### src/rtl/axis_pkg.sv
// Shared types and helpers for the accumulator-to-DMA result packer.
package axis_pkg;

    localparam int DATA_W_DEFAULT = 32;

    // Per-byte keep value; every byte of every beat is valid.
    localparam logic KEEP_ALL = 1'b1;

    typedef enum logic {
        ST_EMPTY = 1'b0,
        ST_FULL  = 1'b1
    } out_state_t;

    function automatic int level_w(input int depth);
        return $clog2(depth) + 1;
    endfunction

endpackage

### src/rtl/sync_fifo.sv
// Synchronous FIFO with wrap-bit pointers; supports any depth and a
// simultaneous read and write while full.
module sync_fifo
    import axis_pkg::*;
#(
    parameter int DEPTH = 15,
    parameter int WIDTH = DATA_W_DEFAULT,
    localparam int AW = (DEPTH > 1) ? $clog2(DEPTH) : 1,
    localparam int CW = level_w(DEPTH)
) (
    input  logic             clk,
    input  logic             rst_n,
    input  logic             clr,
    input  logic             wr_en,
    input  logic [WIDTH-1:0] wr_data,
    input  logic             rd_en,
    output logic [WIDTH-1:0] rd_data,
    output logic             full,
    output logic             empty,
    output logic [CW-1:0]    count
);

    logic [WIDTH-1:0] mem [DEPTH];
    logic [AW:0]      wr_ptr;
    logic [AW:0]      rd_ptr;
    logic             wr_ok;
    logic             rd_ok;

    // Index wraps at DEPTH (not a power of two in general); MSB flips on wrap.
    function automatic logic [AW:0] bump(input logic [AW:0] p);
        if (p[AW-1:0] == AW'(DEPTH - 1))
            return {~p[AW], {AW{1'b0}}};
        else
            return {p[AW], p[AW-1:0] + AW'(1)};
    endfunction

    assign full  = (wr_ptr[AW-1:0] == rd_ptr[AW-1:0]) && (wr_ptr[AW] != rd_ptr[AW]);
    assign empty = (wr_ptr == rd_ptr);
    assign wr_ok = wr_en && (!full || rd_en);
    assign rd_ok = rd_en && !empty;
    assign rd_data = mem[rd_ptr[AW-1:0]];

    always_comb begin
        if (wr_ptr[AW] == rd_ptr[AW])
            count = CW'(wr_ptr[AW-1:0]) - CW'(rd_ptr[AW-1:0]);
        else
            count = CW'(DEPTH) - CW'(rd_ptr[AW-1:0]) + CW'(wr_ptr[AW-1:0]);
    end

    always_ff @(posedge clk or negedge rst_n) begin
        if (!rst_n) begin
            wr_ptr <= '0;
            rd_ptr <= '0;
        end else if (clr) begin
            wr_ptr <= '0;
            rd_ptr <= '0;
        end else begin
            if (wr_ok) wr_ptr <= bump(wr_ptr);
            if (rd_ok) rd_ptr <= bump(rd_ptr);
        end
    end

    always_ff @(posedge clk) begin
        if (wr_ok && !clr) mem[wr_ptr[AW-1:0]] <= wr_data;
    end

endmodule

### src/rtl/axis_result_packer.sv
// Buffers accumulator results and streams them to the S2MM channel in
// PKT_LEN-beat frames, with a frame-done interrupt and sticky drop flag.
module axis_result_packer
    import axis_pkg::*;
#(
    parameter int DATA_W     = DATA_W_DEFAULT,
    parameter int PKT_LEN    = 8,
    parameter int FIFO_DEPTH = 16
) (
    input  logic                            i_clk,
    input  logic                            i_rst,
    input  logic [DATA_W-1:0]               i_data,
    input  logic                            i_data_valid,
    input  logic                            i_flush,
    output logic [DATA_W-1:0]               m_axis_tdata,
    output logic [DATA_W/8-1:0]             m_axis_tkeep,
    output logic                            m_axis_tvalid,
    output logic                            m_axis_tlast,
    input  logic                            m_axis_tready,
    output logic                            o_intr,
    output logic                            o_overflow,
    output logic [level_w(FIFO_DEPTH)-1:0]  o_level
);

    localparam int LW    = level_w(FIFO_DEPTH);
    localparam int FW    = level_w(FIFO_DEPTH - 1);
    localparam int CNT_W = (PKT_LEN > 1) ? $clog2(PKT_LEN) : 1;

    out_state_t          state;
    out_state_t          state_n;
    logic [CNT_W-1:0]    cnt;
    logic                hs;
    logic                accept;
    logic                fifo_wr;
    logic                fifo_rd;
    logic                out_load;
    logic                bypass;
    logic                fifo_full;
    logic                fifo_empty;
    logic [FW-1:0]       fifo_count;
    logic [DATA_W-1:0]   fifo_rdata;

    sync_fifo #(
        .DEPTH (FIFO_DEPTH - 1),
        .WIDTH (DATA_W)
    ) u_fifo (
        .clk     (i_clk),
        .rst_n   (i_rst),
        .clr     (i_flush),
        .wr_en   (fifo_wr),
        .wr_data (i_data),
        .rd_en   (fifo_rd),
        .rd_data (fifo_rdata),
        .full    (fifo_full),
        .empty   (fifo_empty),
        .count   (fifo_count)
    );

    assign m_axis_tkeep  = {(DATA_W/8){KEEP_ALL}};
    assign m_axis_tvalid = (state == ST_FULL);
    assign m_axis_tlast  = m_axis_tvalid && (cnt == CNT_W'(PKT_LEN - 1));
    assign hs            = m_axis_tvalid && m_axis_tready;
    // FIFO full implies the output register is full too, so this is level < FIFO_DEPTH.
    assign accept        = i_data_valid && (!fifo_full || hs);
    assign o_level       = LW'(fifo_count) + LW'(m_axis_tvalid);

    always_ff @(posedge i_clk or negedge i_rst) begin
        if (!i_rst) state <= ST_EMPTY;
        else        state <= state_n;
    end

    always_comb begin
        state_n  = state;
        fifo_wr  = 1'b0;
        fifo_rd  = 1'b0;
        out_load = 1'b0;
        bypass   = 1'b0;
        if (i_flush) begin
            state_n = ST_EMPTY;
        end else if (state == ST_EMPTY || hs) begin
            if (!fifo_empty) begin
                fifo_rd  = 1'b1;
                fifo_wr  = accept;
                out_load = 1'b1;
                state_n  = ST_FULL;
            end else if (accept) begin
                // Nothing queued ahead: the new beat goes straight to the output.
                out_load = 1'b1;
                bypass   = 1'b1;
                state_n  = ST_FULL;
            end else begin
                state_n  = ST_EMPTY;
            end
        end else begin
            fifo_wr = accept;
        end
    end

    always_ff @(posedge i_clk or negedge i_rst) begin
        if (!i_rst)        m_axis_tdata <= '0;
        else if (out_load) m_axis_tdata <= bypass ? i_data : fifo_rdata;
    end

    always_ff @(posedge i_clk or negedge i_rst) begin
        if (!i_rst) begin
            cnt        <= '0;
            o_intr     <= 1'b0;
            o_overflow <= 1'b0;
        end else if (i_flush) begin
            cnt        <= '0;
            o_intr     <= 1'b0;
            o_overflow <= 1'b0;
        end else begin
            o_intr <= hs && m_axis_tlast;
            if (hs) cnt <= m_axis_tlast ? '0 : cnt + CNT_W'(1);
            if (i_data_valid && !accept) o_overflow <= 1'b1;
        end
    end

endmodule
### config.mk
export PLATFORM = asap7
export DESIGN_NAME = axis_result_packer
export DESIGN_NICKNAME = d
export VERILOG_FILES = /design/src/rtl/axis_pkg.sv /design/src/rtl/sync_fifo.sv /design/src/rtl/axis_result_packer.sv
export SDC_FILE = /design/constraint.sdc
export NUM_CORES = 1
export LEC_CHECK = 0
export ABC_AREA = 0
export BUFFER_PORTS_ARGS = -buffer_cell BUFx2_ASAP7_75t_R
export CAP_MARGIN = 20
export CORE_UTILIZATION = 55
export CORNER = WC
export DETAILED_ROUTE_END_ITERATION = 8
export MAX_ROUTING_LAYER = M5
export PLACE_DENSITY = 0.79
export RECOVER_POWER = 100
export SLEW_MARGIN = 15
export SYNTH_ARGS = -nofsm -noshare
export SYNTH_HDL_FRONTEND = slang
export SYNTH_SLANG_ARGS = --single-unit
### constraint.sdc
# times in ps, capacitances in fF
create_clock -name i_clk -period 550 [get_ports i_clk]
set_input_delay 110 -clock i_clk [delete_from_list [all_inputs] [get_ports i_clk]]
set_output_delay 110 -clock i_clk [all_outputs]
set_load 2 [all_outputs]
; After elaboration in Yosys (flattened, before gate mapping)
; Memory sizes are Yosys's and may differ from the RTL's.
; Cells that the tools add are included.
[classes]
n_mux = 31
n_lt_le_gt_ge = 0
multipliers = 0
div_mod_pow = 0
addsub = 7
n_shift = 0
eq_ne = 7
n_reduce_logical = 25
bitwise = 3
[op_table]
columns = operator, count
row1 = $mux W5, 7
row2 = $mux W32, 1
row3 = $mux W1, 20
row4 = $reduce_bool A2 Y1, 7
row5 = $logic_and A1 B1 Y1, 9
row6 = $mux W3, 3
row7 = $add A4 B1 Y4 const B, 2
row8 = $eq A4 B4 Y1 const B, 2
row9 = $add A5 B1 Y5, 1
row10 = $add A5 B4 Y5, 1
row11 = $eq A5 B5 Y1, 1
row12 = $sub A4 B4 Y5, 1
row13 = $sub A4 B4 Y5 const A, 1
row14 = $eq A4 B4 Y1, 1
row15 = $logic_not A1 Y1, 4
row16 = $reduce_and A2 Y1, 2
row17 = $add A3 B1 Y3 const B, 1
row18 = $eq A3 B3 Y1 const B, 1
row19 = $logic_or A1 B1 Y1, 3
row20 = $not A1 Y1, 3
row21 = $eq A1 B1 Y1, 1
row22 = $ne A1 B1 Y1, 1
[totals]
latchBits = 0
mem_bits_rw = 480
memories = 1
in_bits = 37
ff_bits = 48
rom_bits = 0
out_inout_bits = 45
elab_cells = 83
[memory_table]
columns = memory, words, width, read_ports, rd_clocked_by_memory_dff, wr, line_no
row1 = u_fifo.mem, 15, 32, 1, 0, 1, sync_fifo.sv:23  ; logic [WIDTH-1:0] mem [DEPTH];

; Logic depth before layout (Yosys ltp)
; Gate-level depths: netlist of the first run.
[depth]
ltp_word = 12
ltp_mapped = 10
ltp_nobuf = 6

; By module
; A second synthesis of the first run with hierarchy kept.
[unflattened]
cells_unflattened = 2966
hier_area_um2 = 380.946
[modules_own_cells]
columns = mod, instances, cells_each, area_each_um2, seq_area_each_um2
row1 = sync_fifo, 1, 2697, 344.423, 143.759
row2 = axis_result_packer, 1, 269, 36.523, 14.405

; Least setup slack after synthesis of the first run
; Ideal clock, no wire load.
[synth_timing]
path_type = flip-flop to output port
start = register u_fifo.wr_ptr[0]
end = output o_level[4]
stages_incl_launch_ff = 9
t_arrival_ps = 428.1
path_slack_ps = 11.9
path_buffers = 2
path_cell_list = DFFASRHQNx1 BUFx4f INVx1 BUFx2 NAND2x1 AO32x1 AND2x2 OA211x2 XNOR2x2
[synth_between]
elab_chain_len = 3
elab_cells_between_ends = 4
[synth_lines]
columns = item, line_no
row1 = from (decl), sync_fifo.sv:24  ; logic [AW:0] wr_ptr;
row2 = from (signal assigned), sync_fifo.sv:58  ; if (wr_ok) wr_ptr <= bump(wr_ptr);
row3 = $add A5 B4 Y5 / $sub A4 B4 Y5 (equally long branches), "sync_fifo.sv:47, sync_fifo.sv:45"
row4 = $mux W5 (*), sync_fifo.sv:44  ; if (wr_ptr[AW] == rd_ptr[AW])
row5 = $add A5 B1 Y5 (*), axis_result_packer.sv:65  ; assign o_level = LW'(fifo_count) + LW'(m_axis_tvalid);
row6 = to (decl), axis_result_packer.sv:22  ; output logic [level_w(FIFO_DEPTH)-1:0] o_level
; Every way passes the cells marked *; elsewhere a longest branch is shown, timed or not.

; Final worst setup path of the first run
[layout_timing]
start = register u_fifo.rd_ptr[2]
end = output o_level[4]
[layout_between]
elab_chain_len = 4
elab_cells_between_ends = 5
[layout_lines]
columns = item, line_no
row1 = from (decl), sync_fifo.sv:25  ; logic [AW:0] rd_ptr;
row2 = from (signal assigned), sync_fifo.sv:59  ; if (rd_ok) rd_ptr <= bump(rd_ptr);
row3 = $sub A4 B4 Y5, sync_fifo.sv:47  ; count = CW'(DEPTH) - CW'(rd_ptr[AW-1:0]) + CW'(wr_ptr[AW-1:0]);
row4 = $add A5 B4 Y5, sync_fifo.sv:47
row5 = $mux W5 (*), sync_fifo.sv:44
row6 = $add A5 B1 Y5 (*), axis_result_packer.sv:65
; Marks and branches as above.

==> results of run 1 <==
-- worst register-to-register path, stage delays in order, from the launching register on --
cell         delay (ps)
DFFASRHQNx1         116
XNOR2x1              54
BUFx2                40
OR4x1                68
AO31x2               45
OR5x2               121
BUFx3                48
BUFx6f               26
BUFx12f              31
OA21x2               51
-- cell type report --
class | count | area [um2] | share of cell area (%)
multi-input cells | 1817 | 179 | 44.9
flip-flops and latches | 528 | 158 | 39.6
repair buffers | 260 | 28.6 | 7.16
clock buffers | 46 | 12.1 | 3.02
inverters | 241 | 10.6 | 2.67
well taps | 241 | 7.03 | 1.76
tie cells | 52 | 2.27 | 0.570
clock inverters | 8 | 1.14 | 0.285
-- metrics by stage --
| step | worst slack, ps | utilization (%) | hold WS [ps] | instances |
|---|---|---|---|---|
| after floorplan | 11.9 | - | 81.8 | 2902 |
| after global placement | -6.89 | 55.7 | 95.9 | 3089 |
| after detailed placement | -10.8 | 55.7 | 95.9 | 3089 |
| after CTS | -156 | 58.6 | 6.58 | 3173 |
| after global routing | -172 | 59.2 | 6.56 | 3193 |
| final | -152 | 59.2 | 13.1 | 3193 |
-- routing by layer --
layer | vias up | wire length, um
M6 | 0 | 0
M5 | 0 | 147
M1 | 9544 | -
M7 | - | 0
M2 | 13900 | 2890
M3 | 1580 | 3940
M4 | 114 | 959
-- cell usage in the layout, fill, tap and decap left out, drive strengths merged --
cell / n
XOR2: 8
XNOR2: 13
NOR2: 292
AO21: 295
AO31: 2
DFFHQN: 480
DFFASRHQN: 48
BUF: 306
OAI21: 67
MAJ: 4
OR5: 8
AND2: 42
AND4: 6
OAI22: 32
AOI211: 2
OR2: 2
TIEHI: 52
AOI21: 35
OA31: 2
CKINVDC: 1
AND5: 6
AO22: 2
OA211: 260
OR4: 6
OR3: 69
OA21: 229
NAND2: 427
INV: 248
AND3: 7
AO32: 1
-- cells by family (layout without fill, tap and decap cells) --
| kind of cell | after synthesis | in the layout | share of synthesized area [%] |
|---|---|---|---|
| adder cells (fa/ha/maj) | 4 | 4 | 0.140 |
| AND/OR/NAND/NOR | 865 | 865 | 20.6 |
| AO/OA/AOI/OAI | 925 | 927 | 26.0 |
| XOR/XNOR | 21 | 21 | 0.909 |
| flip-flops | 528 | 528 | 42.3 |
| buffers and inverters | 507 | 555 | 9.98 |
| other | 1 | 52 | 0.0117 |
-- final timing paths --
check	start	to	slack [ps]
hold / removal	i_flush	o_intr$_DFF_PN0_	13
max in group asynchronous	i_rst	m_axis_tdata[10]$_DFFE_PN0P_	318
setup reg to reg	u_fifo.wr_ptr[4]$_DFFE_PN0P_	u_fifo.mem[13][17]$_DFFE_PP_	-66
setup / recovery	u_fifo.rd_ptr[2]$_DFFE_PN0P_	o_level[4]	-152
hold reg to reg	u_fifo.mem[3][23]$_DFFE_PP_	u_fifo.mem[3][23]$_DFFE_PP_	97
min in group asynchronous	i_rst	m_axis_tdata[26]$_DFFE_PN0P_	42
-- state kept, by name, summed over array words and instances (netlist names) --
| signal | cells |
|---|---|
| o_intr | 1 |
| u_fifo.rd_ptr | 5 |
| u_fifo.mem | 480 |
| cnt | 3 |
| m_axis_tdata | 32 |
| m_axis_tvalid | 1 |
| o_overflow | 1 |
| u_fifo.wr_ptr | 5 |
-- power groups by stage --
| stage | combinational, W | sequential [W] | clock (W) |
|---|---|---|---|
| 2_1_floorplan | 0.00101 | 0.00121 | 0 |
| 3_3_place_gp | 0.00114 | 0.00122 | 0 |
| 3_5_place_dp | 0.00115 | 0.00122 | 0 |
| 4_1_cts | 0.00118 | 0.00119 | 0.000689 |
| 5_1_grt | 0.00125 | 0.00120 | 0.000715 |
| 6_report | 0.00120 | 0.00119 | 0.000688 |
-- timing repair --
item | in CTS | in global routing
endpoints found under the setup margin | 311 | 475
pin swaps | 16 | 7
setup buffers | 21 | 10
hold buffers | 1 | 0
hold endpoints to repair | 24 | 0
gates resized for setup | 73 | 61
cloned | 8 | 10
==> impl_results.md, run 1 <==
- Outcome: finished, violations left
- Failing checks: negative setup slack
- Layout cell share with drive strength beyond 1: 30.3%
- Post-layout minimum cycle time: 702 ps
- Fin Clk Skew: 16.8 ps
- Yosys cell types: 38
- Worst min path class: in -> reg
- Total CTS buffers: 29
- Register-to-Register Path Depth: 9
- Leak: 5100 nW
- Number of global-route vias before repair: 22.5k
- Die area: 788 um2
- GR peak layer: M2
- Top cell type's share of synthesized area: 37.4%
- Internal Power: 0.00209 W
- Area grow syn2layout: 6.81%
- Register share of total power: 38.7%
- Largest net degree at the start of global routing: 83
- Logic gate share of total power: 38.9%
- # fillers: 3170
- Worst Path Max Fanout: 4
- Dpl cell area: 376 um2
- Worst hold stages: 3
- H-tree depth: 1
- Final Wtd Congestion: 0.632
- Ratio of routed vias to standard cells: 7.88
- Top cells by area, synth: DFFHQNx1 37%, NAND2x1 10%, OA211x2 8.1%
- Slew Limit Fails: 0
- Main synth FF type: DFFHQNx1
- Maximum Capacitance Violations: 0
- Fmax: 1.42 GHz
- I/O Pins: 82
- Vias: 25.2k
- DRC viols: 0
- TritonRoute pass-1 iters: 4
- Post-synthesis async set-or-reset flop share: 9.09%
- Top-count cell post-synth: DFFHQNx1
- Register area share after synthesis: 42.3%
- Syn avg cell area: 0.131 um2
- Peak supply drop: 4.58 mV
- M3 Use GR: 24.2%
- Grt M2 use: 27.9%
- Final Hold Vio Count: 0
- WL final: 7940 um
- Stages on the worst setup path: 8
- Worst EP arrival: 592 ps
- Power Total: 0.00308 W
- Crit share post-route: 128%
- Slew of the pin with the lowest slew margin: 302 ps
- Fin Setup TNS: -11548 ps
- Synth Warn #: 1
- PortBufs: 77
- Element type at the critical path start: flop
- Site row count: 96
- Syn Inst Count: 2851
- Max Root-Sink Buffers: 3
- Core ar.: 675 um2
- Gr ovfl total: 0
- Clock power share: 22.4%
- CP max-delay cell: DFFASRHQNx1
- Post-route setup slack: -152 ps
- ANT nets after route: 0
- Unrepaired setup endpoints after global routing: true
- Die W: 28.1 um
- Slew margin rel.: 5.48%
- Layout Nets: 2966
- Synth top cells by count: 480 x DFFHQNx1, 427 x NAND2x1, 295 x AO21x1, 292 x NOR2x1, 260 x OA211x2
- Clock transition at the registers of the reported paths: 27 ps
- Critical setup path kind: reg -> out
- Post-DP HPWL: 4740 um
- Cell area after synthesis: 374 um2
- Iter 0 DRT Violations: 639
- # clock sinks: 528
- Top delay family on crit path: flip-flops
- CTS tree: built
- Area leader, netlist: DFFHQNx1
- Crit path buffers/inverters: 3
- Final setup fails: 459
- GRT M4 Usage: 1.81%
- Sw Ratio: 31.8%
- # diodes: 0
- Required @ worst endpoint: 440 ps
- Switch Pwr: 0.000979 W
- Design area: 399 um2
- Die Ht: 28.1 um
- PD cells: 7700 mW/mm2
- First-pass GRT wire length: 11900 um
- Worst skew pair latency: 149 ps
- Crit-path cells: BUFx2 -> INVx4 -> AO22x1 -> AO21x1 -> AND3x1 -> OA211x2 -> XNOR2x2 -> BUFx6f
- Synthesized flop and latch total: 528
- CP max stage delay: 123 ps
- WL per Instance: 2.49 um
- Initial Utilization: 55.4%
- Gr usage total: 14.9%
- Root buffer cell: BUFx8
- Crit. End Element: primary output
Power figures use the tool's default switching activity.
==> run 2, diff against run 1 <==
- SKIP_CTS_REPAIR_TIMING: unset -> 1
==> run 2 against run 1 <==
Net effect: the run still ends with negative setup slack unresolved; critical path depth unchanged; routed wire length is 0.29% higher; register-to-register slack about the same; hold slack got worse by 2.8 ps; non-clock buffer count up 1.
==> impl_results.md, run 2 (same netlist as run 1, synthesis figures left out) <==
- Outcome: finished, violations left
- Failing checks: negative setup slack
- Final Wtd Congestion: 0.632 (unchanged)
- Crit share post-route: 129% (+0.91 points)
- Site row count: 96 (unchanged)
- Crit-path cells: BUFx2 -> INVx4 -> AO22x1 -> AO21x1 -> AND3x1 -> OA211x2 -> XNOR2x2 -> BUFx6f
- Post-route setup slack: -157 ps (-5.01 ps)
- Post-DP HPWL: 4740 um (unchanged)
- Ratio of routed vias to standard cells: 7.89 (+0.17%)
- Leak: 5270 nW (+3.4%)
- I/O Pins: 82 (unchanged)
- CP max stage delay: 125 ps (+2 ps)
- Fmax: 1.41 GHz (-0.71%)
- # clock sinks: 528 (unchanged)
- Die W: 28.1 um (unchanged)
- CTS tree: built
- Worst min path class: in -> reg
- Number of global-route vias before repair: 22.3k (-1.2%)
- Core ar.: 675 um2 (unchanged)
- Sw Ratio: 31.8% (-0.069 points)
- Gr ovfl total: 0 (unchanged)
- Worst skew pair latency: 149 ps (about the same)
- Die Ht: 28.1 um (unchanged)
- Switch Pwr: 0.000982 W (+0.30%)
- Post-layout minimum cycle time: 707 ps (+5.01 ps)
- Most frequent cells in the layout: 480 x DFFHQNx1, 427 x NAND2x1, 295 x AO21x1
- Initial Utilization: 55.4% (unchanged)
- Max reg flops: 480 (unchanged)
- First-pass GRT wire length: 11600 um (-2.4%)
- Die area: 788 um2 (unchanged)
- CP max-delay cell: DFFASRHQNx1
- WL final: 7960 um (+0.29%)
- Logic gate share of total power: 39.2% (+0.3 points)
- Final setup fails: 338 (-26%)
- PD cells: 7660 mW/mm2 (-0.53%)
- Root buffer cell: BUFx8
- WL per Instance: 2.49 um (+0.26%)
- Fin Clk Skew: 17.3 ps (+0.566 ps)
- Fin Setup TNS: -8391 ps (+3157 ps)
- ANT nets after route: 0 (unchanged)
- Total CTS buffers: 29 (unchanged)
- Internal Power: 0.00210 W (+0.61%)
- DRC viols: 0 (unchanged)
- Maximum Capacitance Violations: 0 (unchanged)
- # diodes: 0 (unchanged)
- Largest net degree at the start of global routing: 83 (unchanged)
- Layout cell share with drive strength beyond 1: 31.3% (+1.0 points)
- Clock transition at the registers of the reported paths: 27 ps (about the same)
- Crit. End Element: primary output
- Unrepaired setup endpoints after global routing: true
- Required @ worst endpoint: 440 ps (about the same)
- PortBufs: 77 (unchanged)
- TritonRoute pass-1 iters: 4 (unchanged)
- Top delay family on crit path: flip-flops
- Element type at the critical path start: flop
- Slew of the pin with the lowest slew margin: 306 ps (+3.75 ps)
- H-tree depth: 1 (unchanged)
- Worst Path Max Fanout: 4 (unchanged)
- Clock power share: 22.2% (-0.2 points)
- Area grow syn2layout: 7.94%
- Crit path buffers/inverters: 3 (unchanged)
- Slew margin rel.: 4.31% (-1.2 points)
- Peak supply drop: 4.48 mV (-2.3%)
- Worst EP arrival: 597 ps (+5 ps)
- Critical setup path kind: reg -> out
- Final core utilization: 59.8% (+0.62 points)
- Gr usage total: 14.4% (-0.44 points)
- Power Total: 0.00309 W (+0.52%)
- Vias: 25.2k (+0.20%)
- Iter 0 DRT Violations: 742 (+16%)
- Most common cell after layout, fill and taps aside: DFFHQNx1
- Final Hold Vio Count: 0 (unchanged)
- Max Root-Sink Buffers: 3 (unchanged)
- Layout Nets: 2967 (+0.034%)
- Slew Limit Fails: 0 (unchanged)
- Register share of total power: 38.5% (-0.2 points)
[run 2: changes by cell type in the layout (fill, tap and decap cells not counted), moves of 2 or more]
cell / change
NOR2x1: -35
NOR2x2: +35
BUFx12f: +15
BUFx6f: -10
BUFx3: -9
NAND2x1: +7
NAND2x2: -7
BUFx10: +3
AND4x1: -2
AND4x2: +2
[run 2: worst register-to-register path: stages (launching register included)]
cell         delay (ps)
DFFASRHQNx1         119
BUFx2                49
BUFx2                32
XOR2x2               51
OR4x1                30
BUFx2                33
OA31x2               52
AND4x2               76
BUFx6f               38
BUFx12f              28
BUFx12f              40
NOR2x2               16
AO21x1               36
[run 2: power groups by stage]
| stage | logic, W | registers (W) | clock network [W] |
|---|---|---|---|
| final | 0.00121 | 0.00119 | 0.000687 |
| after global routing | 0.00126 | 0.00120 | 0.000715 |
| after CTS | 0.00116 | 0.00119 | 0.000689 |
| after detailed placement | 0.00115 | 0.00122 | 0 |
| after global placement | 0.00114 | 0.00122 | 0 |
| after floorplan | 0.00101 | 0.00121 | 0 |
[run 2: stage by stage]
stage | area [um2] | instances | hold WS (ps) | worst slack [ps]
after floorplan | 376 | 2902 | 81.8 | 11.9
after global placement | 376 | 3089 | 95.9 | -6.89
after detailed placement | 376 | 3089 | 95.9 | -10.8
after CTS | 389 | 3143 | -13.1 | -171
after global routing | 404 | 3194 | 6.56 | -175
final | 404 | 3194 | 10.2 | -157
[run 2: worst paths after layout]
path	endpoint	slack [ps]	cells past startpoint	from
max	o_level[4]	-157	8	u_fifo.rd_ptr[2]$_DFFE_PN0P_
min	o_intr$_DFF_PN0_	10	3	i_flush
max reg2reg	u_fifo.mem[14][17]$_DFFE_PP_	-67	12	u_fifo.wr_ptr[0]$_DFFE_PN0P_
min reg2reg	u_fifo.mem[3][30]$_DFFE_PP_	97	2	u_fifo.mem[3][30]$_DFFE_PP_
max in group asynchronous	m_axis_tdata[10]$_DFFE_PN0P_	314	3	i_rst
min in group asynchronous	m_axis_tdata[26]$_DFFE_PN0P_	42	2	i_rst
[run 2: area by class of cell]
class / instances / area, um2
multi-input cells: 1817 / 181
fillers: 3155 / 271
repair buffers: 261 / 31.1
inverters: 241 / 10.6
well taps: 241 / 7.03
clock buffers: 46 / 12.1
tie cells: 52 / 2.27
clock inverters: 8 / 1.14
flip-flops and latches: 528 / 158
[run 2: per-layer routing]
metal | GRT usage [%] | routed length (um) | up-vias
M4 | 1.52 | 876 | 118
M7 | - | 0 | -
M5 | 1.63 | 145 | 0
M6 | - | 0 | 0
M2 | 27.4 | 2950 | 13900
M1 | - | - | 9547
M3 | 23.2 | 3980 | 1592
==> run 3, diff against run 2 <==
- PLACE_DENSITY: 0.79 -> 0.84
==> run 3 against run 2 <==
Net effect: setup slack gained 2.0 ps; largest power group unchanged; sequential power is essentially flat; the flow finishes with violations (max-slew violations, negative setup slack); critical path type unchanged; highest routed layer unchanged; die area is the same; total power grew 0.81%.
==> impl_results.md, run 3 (same netlist as run 1, synthesis figures left out) <==
- Outcome: finished, violations left
- Failing checks: max-slew violations, negative setup slack
- Power Total: 0.00312 W (+0.81%)
- Die Ht: 28.1 um (unchanged)
- Crit path buffers/inverters: 1 (-2)
- Site row count: 96 (unchanged)
- Register share of total power: 38.2% (-0.3 points)
- Die area: 788 um2 (unchanged)
- Post-route setup slack: -155 ps (+2.04 ps)
- Post-DP HPWL: 4800 um (+1.2%)
- Worst skew pair latency: 153 ps (+4 ps)
- Internal Power: 0.00212 W (+0.77%)
- Post-layout minimum cycle time: 705 ps (-2.04 ps)
- CTS tree: built
- Logic gate share of total power: 38.7% (-0.5 points)
- Gr usage total: 14.6% (+0.19 points)
- Clock transition at the registers of the reported paths: 25 ps (-2 ps)
- Crit. End Element: primary output
- # clock sinks: 528 (unchanged)
- Total CTS buffers: 30 (+3.4%)
- DRC viols: 0 (unchanged)
- Maximum Capacitance Violations: 0 (unchanged)
- CP max stage delay: 115 ps (-10 ps)
- Crit share post-route: 128% (-0.37 points)
- Slew Limit Fails: 38 (+38)
- Area grow syn2layout: 7.06%
- PD cells: 7790 mW/mm2 (+1.6%)
- Vias: 25.3k (+0.43%)
- Critical setup path kind: reg -> out
- Crit-path cells: XOR2x1 -> MAJx2 -> MAJx2 -> XNOR2x2 -> OA211x2 -> XNOR2x2 -> BUFx6f
- Post-route non-filler standard cell count: 3188 (-0.19%)
- Number of global-route vias before repair: 22.3k (+0.27%)
- Die W: 28.1 um (unchanged)
- Unrepaired setup endpoints after global routing: true
- Final Wtd Congestion: 0.623 (-1.4%)
- Root buffer cell: BUFx8
- WL per Instance: 2.49 um (about the same)
- Design area: 400 um2 (-0.81%)
- Clock power share: 23.0% (+0.8 points)
- TritonRoute pass-1 iters: 4 (unchanged)
- Worst flop-to-flop path endpoint: u_fifo.mem[8][14]$_DFFE_PP_
- Worst Path Max Fanout: 3 (-1)
- Sw Ratio: 31.8% (+0.035 points)
- Min-Delay Endpoint: o_intr$_DFF_PN0_
- Layout cell share with drive strength beyond 1: 30.0% (-1.3 points)
- Slew of the pin with the lowest slew margin: 333 ps (+26.4 ps)
- Slew margin rel.: -3.94% (-8.2 points)
- I/O Pins: 82 (unchanged)
- M2 WL: 2800 um (-5.3%)
- WL final: 7950 um (-0.14%)
- PortBufs: 77 (unchanged)
- Hold Startpoint: i_flush
- Placed cells: 3084 (-0.16%)
- Final Hold Vio Count: 0 (unchanged)
- First-pass GRT wire length: 11700 um (+1.1%)
- Dpl cell area: 376 um2 (about the same)
- CP max-delay cell: DFFASRHQNx1
- Max reg flops: 480 (unchanged)
- Most frequent cells in the layout: 480 x DFFHQNx1, 427 x NAND2x1, 295 x AO21x1
- Fin Clk Skew: 18.1 ps (+0.778 ps)
- Worst min path class: in -> reg
- Max Root-Sink Buffers: 3 (unchanged)
- WHS: 16.4 ps (+6.11 ps)
- ANT nets after route: 0 (unchanged)
- Element type at the critical path start: flop
- M3 wire len: 3980 um (unchanged)
- Layout Nets: 2960 (-0.24%)
- Iter 0 DRT Violations: 692 (-6.7%)
- Ratio of routed vias to standard cells: 7.94 (+0.62%)
- Switch Pwr: 0.000991 W (+0.92%)
- Worst R2R Start: u_fifo.rd_ptr[4]$_DFFE_PN0P_
- Initial Utilization: 55.4% (unchanged)
- Largest net degree at the start of global routing: 74 (-11%)
- Flop2flop setup slack: -80 ps (-13 ps)
- Required @ worst endpoint: 440 ps (about the same)
- Register-to-Register Path Depth: 12 (unchanged)
- H-tree depth: 1 (unchanged)
- Most common cell after layout, fill and taps aside: DFFHQNx1
- Top delay family on crit path: XOR/XNOR gates
- Core ar.: 675 um2 (unchanged)
- Fmax: 1.42 GHz (+0.29%)
- Leak: 5140 nW (-2.5%)
- WL M4: 988 um (+13%)
- # diodes: 0 (unchanged)
- Final setup fails: 517 (+53%)
- Final core utilization: 59.3% (-0.49 points)
- Worst EP arrival: 595 ps (-2 ps)
- Worst hold stages: 3 (unchanged)
- Peak supply drop: 3.94 mV (-12%)
- Gr ovfl total: 0 (unchanged)
-- run 3: area by class of cell --
class,count,area [um2]
well taps,241,7.03
inverters,241,10.7
repair buffers,253,28.5
clock buffers,46,12.6
fillers,3011,274
tie cells,52,2.27
flip-flops and latches,528,158
clock inverters,10,1.91
multi-input cells,1817,179
-- run 3: power groups by stage --
| stage | clock [W] | sequential, W | combinational [W] |
|---|---|---|---|
| 3_5_place_dp | 0 | 0.00122 | 0.00116 |
| 3_3_place_gp | 0 | 0.00122 | 0.00115 |
| 5_1_grt | 0.000746 | 0.00120 | 0.00126 |
| 2_1_floorplan | 0 | 0.00121 | 0.00101 |
| 6_report | 0.000718 | 0.00119 | 0.00121 |
| 4_1_cts | 0.000718 | 0.00119 | 0.00117 |
-- run 3: through the flow --
stage | setup TNS, ps | worst slack, ps
after floorplan | 0 | 11.9
after global placement | -9.79 | -2.79
after detailed placement | -234 | -14.5
after CTS | -2383 | -175
after global routing | -30371 | -175
final | -24539 | -155
-- run 3: how the worst max path moves through the flow --
stage / from / endpoint / slack, ps / cells after the start
floorplan: u_fifo.wr_ptr[0]$_DFFE_PN0P_ / o_level[4] / 12 / 8
global placement: u_fifo.rd_ptr[4]$_DFFE_PN0P_ / o_level[4] / -3 / 7
detailed placement: u_fifo.wr_ptr[4]$_DFFE_PN0P_ / u_fifo.mem[2][16]$_DFFE_PP_ / -14 / 8
CTS: u_fifo.rd_ptr[4]$_DFFE_PN0P_ / o_level[4] / -175 / 7
global route: u_fifo.wr_ptr[4]$_DFFE_PN0P_ / o_level[4] / -175 / 7
finish: u_fifo.wr_ptr[4]$_DFFE_PN0P_ / o_level[4] / -155 / 7
-- run 3: tightest hold or removal path: cells and delay by family --
family | cells | cell delay [ps]
buffers and inverters | 2 | 41
AND/OR/NAND/NOR | 1 | 37
-- run 3: metal layers --
layer | vias to the layer above | track usage [%] | share of wire [%]
M1 | 9535 | - | -
M2 | 14000 | 27.3 | 35
M3 | 1673 | 23.7 | 50
M4 | 153 | 1.67 | 12
M5 | 0 | 1.77 | 2.3
M6 | 0 | - | 0
M7 | - | - | 0
